[config.mk]
export PLATFORM = asap7
export DESIGN_NAME = mono_sig_extract
export DESIGN_NICKNAME = d
export VERILOG_FILES = /design/src/rtl/mono_sig_extract.sv
export SDC_FILE = /design/constraint.sdc
export NUM_CORES = 1
export LEC_CHECK = 0
export ABC_AREA = 1
export BUFFER_PORTS_ARGS = -buffer_cell BUFx2_ASAP7_75t_R
export CAP_MARGIN = 20
export CELL_PAD_IN_SITES_DETAIL_PLACEMENT = 1
export CELL_PAD_IN_SITES_GLOBAL_PLACEMENT = 1
export CORE_ASPECT_RATIO = 0.7
export CORE_MARGIN = 1
export CORE_UTILIZATION = 38
export CORNER = BC
export DETAILED_ROUTE_END_ITERATION = 10
export PLACE_DENSITY = 0.67
export SYNTH_ARGS = -nofsm -noshare
export SYNTH_HDL_FRONTEND = slang
export SYNTH_SLANG_ARGS = --single-unit
[constraint.sdc]
# times in ps, capacitances in fF
create_clock -name clk -period 680 [get_ports clk]
set_clock_uncertainty 20 [all_clocks]
set_input_delay 68 -clock clk [delete_from_list [all_inputs] [get_ports clk]]
set_output_delay 68 -clock clk [all_outputs]
set_load 1 [all_outputs]
[src/rtl/mono_sig_extract.sv]
// Per-scan groove-centre extractor for one sig channel: captures the first valid
// pulse, normalises its centre to the scan period and emits one 16-bit sample.
module mono_sig_extract #(
  parameter int unsigned MIN_WIDTH = 4,
  parameter int unsigned CHANNEL   = 0
) (
  input  logic        clk,
  input  logic        reset,
  input  logic        sync_start,
  input  logic        dir,
  input  logic [31:0] sig_time,
  input  logic        sig_rise,
  input  logic        sig_fall,
  input  logic [31:0] t_ltr,
  input  logic [31:0] t_rtl,
  output logic [15:0] out_pos,
  output logic        out_err,
  output logic        out_chan,
  output logic        out_valid,
  input  logic        out_ready,
  output logic [15:0] drop_cnt
);

  localparam int unsigned TW = 32;
  localparam int unsigned PW = 16;
  localparam int unsigned CW = 5;
  localparam logic [CW-1:0] DIV_STEPS = CW'(PW);

  typedef enum logic [2:0] {
    S_IDLE, S_ARMED, S_HIGH, S_CALC, S_DIVIDE, S_OUTPUT
  } state_t;

  state_t        r_state, w_state_nxt;
  logic [TW-1:0] r_period, w_period_nxt;
  logic          r_dir_l, w_dir_l_nxt;
  logic [TW-1:0] r_rise_t, w_rise_t_nxt;
  logic [TW-1:0] r_fall_t, w_fall_t_nxt;
  logic [TW-1:0] r_rem, w_rem_nxt;
  logic [PW-1:0] r_quo, w_quo_nxt;
  logic [CW-1:0] r_cnt, w_cnt_nxt;
  logic [PW-1:0] r_pos, w_pos_nxt;
  logic          r_err, w_err_nxt;
  logic          r_valid, w_valid_nxt;
  logic [PW-1:0] r_last_good, w_last_good_nxt;
  logic          r_busy, w_busy_nxt;
  logic [TW-1:0] r_pend_period, w_pend_period_nxt;
  logic          r_pend_dir, w_pend_dir_nxt;
  logic [PW-1:0] r_drop, w_drop_nxt;

  logic [TW-1:0] w_sync_period;
  logic [TW-1:0] w_width;
  logic          w_width_ok;
  logic [TW:0]   w_sum;
  logic [TW-1:0] w_centre;
  logic [TW-1:0] w_centre_clamped;
  logic [TW:0]   w_shift;
  logic          w_fits;
  logic [TW-1:0] w_rem_sub;
  logic [PW-1:0] w_pos_final;

  // Datapath helpers: period select, pulse width, centre clamp, divider step
  assign w_sync_period    = dir ? t_rtl : t_ltr;
  assign w_width          = sig_time - r_rise_t;
  assign w_width_ok       = (sig_time >= r_rise_t) && (w_width >= TW'(MIN_WIDTH));
  assign w_sum            = {1'b0, r_rise_t} + {1'b0, r_fall_t};
  assign w_centre         = TW'(w_sum >> 1);
  assign w_centre_clamped = (w_centre >= r_period) ? (r_period - TW'(1)) : w_centre;
  assign w_shift          = {r_rem, 1'b0};
  assign w_fits           = (w_shift >= {1'b0, r_period});
  assign w_rem_sub        = w_shift[TW-1:0] - r_period;
  assign w_pos_final      = r_dir_l ? (16'hFFFF - r_quo) : r_quo;

  assign out_pos   = r_pos;
  assign out_err   = r_err;
  assign out_valid = r_valid;
  assign drop_cnt  = r_drop;
  assign out_chan  = 1'(CHANNEL);

  // Next-state and datapath update
  always_comb begin
    w_state_nxt       = r_state;
    w_period_nxt      = r_period;
    w_dir_l_nxt       = r_dir_l;
    w_rise_t_nxt      = r_rise_t;
    w_fall_t_nxt      = r_fall_t;
    w_rem_nxt         = r_rem;
    w_quo_nxt         = r_quo;
    w_cnt_nxt         = r_cnt;
    w_pos_nxt         = r_pos;
    w_err_nxt         = r_err;
    w_valid_nxt       = r_valid;
    w_last_good_nxt   = r_last_good;
    w_busy_nxt        = r_busy;
    w_pend_period_nxt = r_pend_period;
    w_pend_dir_nxt    = r_pend_dir;
    w_drop_nxt        = r_drop;

    // A new scan arriving while busy is queued; an already-queued one is lost
    if (sync_start && (r_state == S_CALC || r_state == S_DIVIDE || r_state == S_OUTPUT)) begin
      if (r_busy && (r_drop != 16'hFFFF)) begin
        w_drop_nxt = r_drop + 16'd1;
      end
      w_pend_period_nxt = w_sync_period;
      w_pend_dir_nxt    = dir;
      w_busy_nxt        = 1'b1;
    end

    unique case (r_state)
      S_IDLE: begin
        if (sync_start) begin
          w_period_nxt = w_sync_period;
          w_dir_l_nxt  = dir;
          w_state_nxt  = S_ARMED;
        end
      end
      S_ARMED, S_HIGH: begin
        if (sync_start) begin
          // Scan ended without a usable pulse: report error, queue the new scan
          w_valid_nxt       = 1'b1;
          w_err_nxt         = 1'b1;
          w_pos_nxt         = r_last_good;
          w_busy_nxt        = 1'b1;
          w_pend_period_nxt = w_sync_period;
          w_pend_dir_nxt    = dir;
          w_state_nxt       = S_OUTPUT;
        end else if (r_state == S_HIGH && sig_fall) begin
          if (w_width_ok) begin
            w_fall_t_nxt = sig_time;
            w_state_nxt  = S_CALC;
          end else begin
            w_state_nxt  = S_ARMED;
          end
        end else if (sig_rise) begin
          w_rise_t_nxt = sig_time;
          w_state_nxt  = S_HIGH;
        end
      end
      S_CALC: begin
        if (r_period == '0) begin
          w_valid_nxt = 1'b1;
          w_err_nxt   = 1'b1;
          w_pos_nxt   = r_last_good;
          w_state_nxt = S_OUTPUT;
        end else begin
          w_rem_nxt   = w_centre_clamped;
          w_quo_nxt   = '0;
          w_cnt_nxt   = '0;
          w_state_nxt = S_DIVIDE;
        end
      end
      S_DIVIDE: begin
        if (r_cnt != DIV_STEPS) begin
          w_rem_nxt = w_fits ? w_rem_sub : w_shift[TW-1:0];
          w_quo_nxt = {r_quo[PW-2:0], w_fits};
          w_cnt_nxt = r_cnt + CW'(1);
        end else begin
          w_pos_nxt       = w_pos_final;
          w_last_good_nxt = w_pos_final;
          w_err_nxt       = 1'b0;
          w_valid_nxt     = 1'b1;
          w_state_nxt     = S_OUTPUT;
        end
      end
      S_OUTPUT: begin
        if (r_valid && out_ready) begin
          w_valid_nxt = 1'b0;
          if (w_busy_nxt) begin
            w_period_nxt = w_pend_period_nxt;
            w_dir_l_nxt  = w_pend_dir_nxt;
            w_busy_nxt   = 1'b0;
            w_state_nxt  = S_ARMED;
          end else begin
            w_state_nxt  = S_IDLE;
          end
        end
      end
      default: w_state_nxt = S_IDLE;
    endcase
  end

  // State and datapath registers
  always_ff @(posedge clk) begin
    if (reset) begin
      r_state       <= S_IDLE;
      r_period      <= '0;
      r_dir_l       <= 1'b0;
      r_rise_t      <= '0;
      r_fall_t      <= '0;
      r_rem         <= '0;
      r_quo         <= '0;
      r_cnt         <= '0;
      r_pos         <= '0;
      r_err         <= 1'b0;
      r_valid       <= 1'b0;
      r_last_good   <= '0;
      r_busy        <= 1'b0;
      r_pend_period <= '0;
      r_pend_dir    <= 1'b0;
      r_drop        <= '0;
    end else begin
      r_state       <= w_state_nxt;
      r_period      <= w_period_nxt;
      r_dir_l       <= w_dir_l_nxt;
      r_rise_t      <= w_rise_t_nxt;
      r_fall_t      <= w_fall_t_nxt;
      r_rem         <= w_rem_nxt;
      r_quo         <= w_quo_nxt;
      r_cnt         <= w_cnt_nxt;
      r_pos         <= w_pos_nxt;
      r_err         <= w_err_nxt;
      r_valid       <= w_valid_nxt;
      r_last_good   <= w_last_good_nxt;
      r_busy        <= w_busy_nxt;
      r_pend_period <= w_pend_period_nxt;
      r_pend_dir    <= w_pend_dir_nxt;
      r_drop        <= w_drop_nxt;
    end
  end

endmodule

### After elaboration in Yosys (flattened, before gate mapping)

Cells that the tools add are included.

* register bits after elaboration: 237
* input bits: 103
* output and inout port bits: 35
* word-level logic and storage cells: 121

* add/subtract/negate cells: 7
* $lt $le $gt $ge: 4
* equal/unequal tests: 16
* multiplexer cells: 52
* bitwise operators: 3
* reduce and logical (&&, ||, !) cells: 23

Operator list (count)
* 32-bit two-way mux: 11
* 32-bit case mux with 2 select lines: 2
* 16-bit two-way mux: 6
* 32-bit greater-or-equal comparator: 2
* 32-bit subtractor: 2
* 16-bit case mux with 3 select lines: 1
* 32-bit by 32-bit adder with 33-bit output: 1
* 33-bit by 32-bit greater-or-equal comparator with 1-bit output: 1
* 32-bit by 3-bit greater-or-equal comparator with 1-bit output, second input constant: 1
* 32-bit zero test: 1
* 16-bit case mux with 2 select lines: 1
* 32-bit by 1-bit subtractor with 32-bit output, second input constant: 1
* 4-bit AND reduction: 5
* 3-bit two-way mux: 6
* 16-bit by 1-bit adder with 16-bit output, second input constant: 1
* 1-bit two-way mux: 16
* 16-bit != test, second input constant: 1
* 16-bit subtractor, first input constant: 1
* 3-bit case mux with 5 select lines: 1
* 5-bit two-way mux: 2
* 5-bit case mux with 2 select lines: 1
* 2-bit by 1-bit != test with 1-bit output, second input constant: 4
* 2-bit != test, second input constant: 4
* 3-bit by 2-bit == test with 1-bit output, second input constant: 2
* 20 further kinds: 31

### Longest topological paths before layout

* depth after elaboration: 8
* mapped depth: 25
* gate-level depth less buffers: 23

### Least setup slack after synthesis

OpenSTA, ideal clock, no wires.

* path type: reg-to-reg
* start: reg r_fall_t[1]
* end: reg r_rem[12]
* library setup time: 15.4 ps
* arrival time: 378.6 ps
* data required time: 644.6 ps
* slack: 266.0 ps
* cell stages (with the launch flop): 25
* path buffers: 2
* clock period less this slack: 414.0 ps
* cell sequence: DFFHQNx1 -> BUFx2 -> INVx1 -> FAx1 -> INVx1 -> AOI21x1 -> OAI21x1 -> NAND2x1 -> AOI21x1 -> OAI21x1 -> NAND2x1 -> NAND2x1 -> AOI21x1 -> NOR2x1 -> INVx1 -> OAI21x1 -> NOR2x1 -> NAND2x1 -> NOR2x1 -> OAI21x1 -> NAND2x2 -> BUFx3 -> AOI21x1 -> AOI21x1 -> AOI21x1

* cells in the longest elaborated chain, start to end: 5

RTL lines
* start, declared: RTL line 37 `logic [TW-1:0] r_fall_t, w_fall_t_nxt;`
* start signal, assigned: RTL line 205 `r_fall_t <= w_fall_t_nxt;`
* 32-bit by 32-bit adder with 33-bit output (*): RTL line 65 `assign w_sum = {1'b0, r_rise_t} + {1'b0, r_fall_t};`
* 32-bit greater-or-equal comparator: RTL line 67 `assign w_centre_clamped = (w_centre >= r_period) ? (r_period - TW'(1)) : w_centre;`
* 32-bit two-way mux (*): RTL line 67
* 32-bit two-way mux (*): RTL line 139 `if (r_period == '0) begin`
* 32-bit case mux with 2 select lines (*): RTL line 108 `unique case (r_state)`
* end signal, assigned: RTL line 206 `r_rem <= w_rem_nxt;`
* end, declared: RTL line 38 `logic [TW-1:0] r_rem, w_rem_nxt;`

Mark *: on every way between the ends. The rest lies on a longest branch, timed or not. The select of a mux whose other input is x is not followed.
A chain may end at the register's enable or synchronous reset.

### Worst setup path after layout

* start: reg r_period[2]
* end: reg r_rem[9]

* cells in the longest elaborated chain, start to end: 4
* elaborated cells on any way between the ends: 12
* those cells by class: 2 x add/sub; 2 x order compare; 1 x eq/ne; 5 x mux; 2 x reduce/logical

RTL lines
* start, declared: RTL line 34 `logic [TW-1:0] r_period, w_period_nxt;`
* start signal, assigned: RTL line 202 `r_period <= w_period_nxt;`
* 32-bit subtractor, or another cell as far along: RTL line 70 `assign w_rem_sub = w_shift[TW-1:0] - r_period;`
* 32-bit two-way mux, on equally long branches: RTL line 153, 67
* 32-bit two-way mux, on equally long branches: RTL line 152, 139
* 32-bit case mux with 2 select lines: RTL line 108

Parallel ways exist; a longest one is shown, timed or not. The select of a mux whose other input is x is not followed.

==> metrics.md <==
| Metric | Value |
|---|---|
| Result of the run | finished clean |
| Startpoint-to-endpoint class of the critical path | reg2reg |
| Initial DRC Count | 343 |
| Worst-skew pair later-pin latency | 68 ps |
| Startpoint of the most critical hold path | sig_time[15] |
| Wire length the detailed router placed on M2 | 3.76 mm |
| Vias | 24200 |
| Layout cell share with drive strength beyond 1 | 29.3% |
| Wire per inst | 2.63 um |
| Share of Yosys cell area claimed by the top area cell type | 21.1% |
| Number of synthesized register bits | 237 |
| Mean number of vias per cell | 7.82 |
| Max Used Layer | M5 |
| Peak supply drop | 5100 uV |
| Net count after synthesis | 2935 |
| Clk slew on worst S/H paths | 15 ps |
| Leakage power | 0.221 uW |
| Core Box Area | 850 um2 |
| Final hold viol count | 0 |
| Count of final max-slew check failures | 0 |
| RSZ-0062 raised after global routing | false |
| Worst Setup SP | r_period[2]$_SDFFE_PP0P_ |
| Die width | 37.1 um |
| Worst setup path end | r_rem[9]$_SDFFE_PP0P_ |
| Top-Level Pins | 138 |
| Final sum of negative setup slack | 0 ps |
| Die footprint | 984 um2 |
| Estimated wirelength of the detail-placed design | 6.53 mm |
| Root buf cell | BUFx8 |
| CTS resizes | 0 |
| DRC viols | 0 |
| Final clock period utilization by the worst path | 77.7% |
| N_diodes | 0 |
| Launching point of the worst reg2reg path | r_period[2]$_SDFFE_PP0P_ |
| Leading post-synthesis cells by cell area | DFFHQNx1 (21%), AOI21x1 (9.9%), NAND2x1 (7.5%) |
| Register area share after synthesis | 21.1% |
| Slew headroom | 26.8% |
| Stage delay of the slowest cell on the critical path | 62 ps |
| CP most frequent cell | NAND3x2 |
| Final core area utilization | 40.0% |
| Number of port buffers | 136 |
| Top flip-flop cell by instance count after synthesis | DFFHQNx1 |
| Avg Synthesized Cell Area | 0.116 um2 |
| Yosys Warn Count | 1 |
| Vertical die dimension | 26.5 um |
| Final Setup Violations | 0 |
| Number of stages on the worst setup path | 18 |
| Endpoint of the worst register-to-register path | r_rem[9]$_SDFFE_PP0P_ |
| Most common cell in the synthesized netlist | INVx1 |
| GRT Total Usage | 9.76% |
| Endpoint type of the worst setup path | flip-flop |
| Depth of the CTS H-tree | 1 |
| Vias in the first global route | 22900 |
| Number of core rows | 90 |
| Area Overhead vs Synth | 4.13% |
| Startpoint class of the critical path | flip-flop |
| Data arrival time of the critical path | 562 ps |
| Library cell occupying the most area in the post-synthesis netlist | DFFHQNx1 |
| Worst EP required | 713 ps |
| Number of buffers and inverters on the critical path | 2 |
| # nets final | 2969 |
| Number of sinks on the clock net | 237 |
| CTS Buf Count | 15 |
| Global-route wire length before repair | 12.5 mm |
| Critical path, cell by cell | AND2x4 > NAND2x2 > NOR2x2 > NAND3x2 > NOR3x2 > NAND3x2 > NOR3x2 > NAND3x2 > NOR3x2 > NAND3x2 > NOR2x2 > NAND2x2 > OAI21x1 > NAND2x2 > INVx2 > BUFx6f > AO21x1 > AOI21x1 |
| F_max | 1.89 GHz |
| TritonCTS clock tree | built |
| Power density normalized to cell area | 13500 nW/um2 |
| Total wirelength of the detailed-routed design | 8.15 mm |
| Unique cell type count in the Yosys netlist | 43 |
| Fraction of synthesis flops using an asynchronous set or reset pin | 0% |
| Number of cell instances on the worst register-to-register path | 18 |
| Setup slack, reg-to-reg | 151 ps |
| Residual overflow from global routing | 0 |
| Class of the tightest hold or removal check | in2reg |
| Min Tclk post-route | 529 ps |
| Syn Inst Count | 2829 |
| Max-Cap Viols | 0 |
| Slew at the pin with the worst max-slew slack | 234 ps |
| Family of cells with the greatest summed delay on the critical path | simple AND/OR/NAND/NOR gates |
| Detail Route M4 WL | 684 um |
| Final estimated routing congestion in global placement | 0.607 |
| Count of nets left with antenna violations after detail routing | 0 |
| Critical path fanouts, max | 29 |
| Number of search-and-repair iterations in the first detailed-routing pass | 4 |
| Initial Util | 38.5% |
| Crit-path slowest cell | DFFHQNx1 |
| Most used standard cells in the synthesized netlist | INVx1 (310), NAND2x1 (280), AOI21x1 (278), NOR2x1 (277), AO21x1 (259) |
| Clock buffer depth | 3 |
| Wire length on M3 | 3.57 mm |
| Maximum number of pins on one net before global-route repair | 73 |
| Cell area after synthesis | 327 um2 |
[timing repair]
action	in CTS	in global routing
hold endpoints to repair	21	0
setup endpoints to repair	0	0
hold buffers	18	0
setup buffers	0	0
[kinds of logic after synthesis]
family / after synthesis / synth area share [%]
compound gates: 947 / 32.0
simple gates: 930 / 27.3
buf+inv: 478 / 8.18
flops: 237 / 21.1
xor+xnor: 207 / 10.2
fa+ha+maj: 29 / 1.23
other cells: 1 / 0.0134
[how the worst min path moves through the flow]
stage	cells after the start	end	slack [ps]
6_report	3	r_fall_t[15]$_SDFFE_PP0P_	5
5_1_grt	3	r_fall_t[31]$_SDFFE_PP0P_	2
4_1_cts	3	r_fall_t[8]$_SDFFE_PP0P_	0.06
3_5_place_dp	1	out_err$_SDFFE_PP0P_	17
3_3_place_gp	1	out_err$_SDFFE_PP0P_	17
2_1_floorplan	1	out_err$_SDFFE_PP0P_	15
[area by class of cell]
class | count | area, um2
clock buffer | 21 | 5.54
clock inverter | 4 | 0.408
fill | 5394 | 510
inverter | 316 | 13.9
multi-input combinational | 2113 | 231
sequential | 237 | 69.1
tap | 226 | 6.59
tie | 1 | 0.0437
timing repair buffer | 179 | 13.7
[power breakdown]
part	switching [uW]	total, uW	internal, uW
Clock	209	441	232
Combinational	1680	3120	1440
Sequential	216	1020	800
Total	2110	4580	2480
[routing by layer]
metal,vias up,global-route usage (%)
M4,127,2.22
M2,13600,26.3
M5,0,1.03
M6,0,0
M1,9422,-
M3,1035,17.9
M7,-,0
[state kept, by name (all words and copies together) (netlist names), 3 cells and up]
register and cells:
r_rem 32, r_period 32, r_rise_t 32, r_last_good 16, r_state 3, r_quo 16, r_fall_t 32, drop_cnt 16
r_cnt 5, r_pend_period 32, out_pos 16
[placed cells by master, fill, tap and decap left out, types with 38 or more instances in the layout]
master and instances:
NOR2x1 277, XNOR2x2 74, DFFHQNx1 237, AND2x2 190, AOI21x1 278, AO21x1 259
AOI211x1 38, NAND3x1 45, OA211x2 86, XOR2x2 133, NAND2x1 279, INVx1 308
OA21x2 87, OAI21x1 176, BUFx2 155
[stage by stage]
stage	hold slack [ps]	cells	setup slack, ps	instance area (um2)	power, uW
5_1_grt	1.76	3097	135	341	4730
6_report	4.97	3097	151	341	4580
2_1_floorplan	15.2	2829	266	327	3810
3_3_place_gp	16.6	3053	169	333	4090
3_5_place_dp	16.9	3054	160	333	4130
4_1_cts	0.0564	3097	161	341	4570
[tightest hold or removal path: stages]
cell	delay (ps)
BUFx2	14
NAND3x1	12
AOI21x1	7
Power figures use the tool's default switching activity.
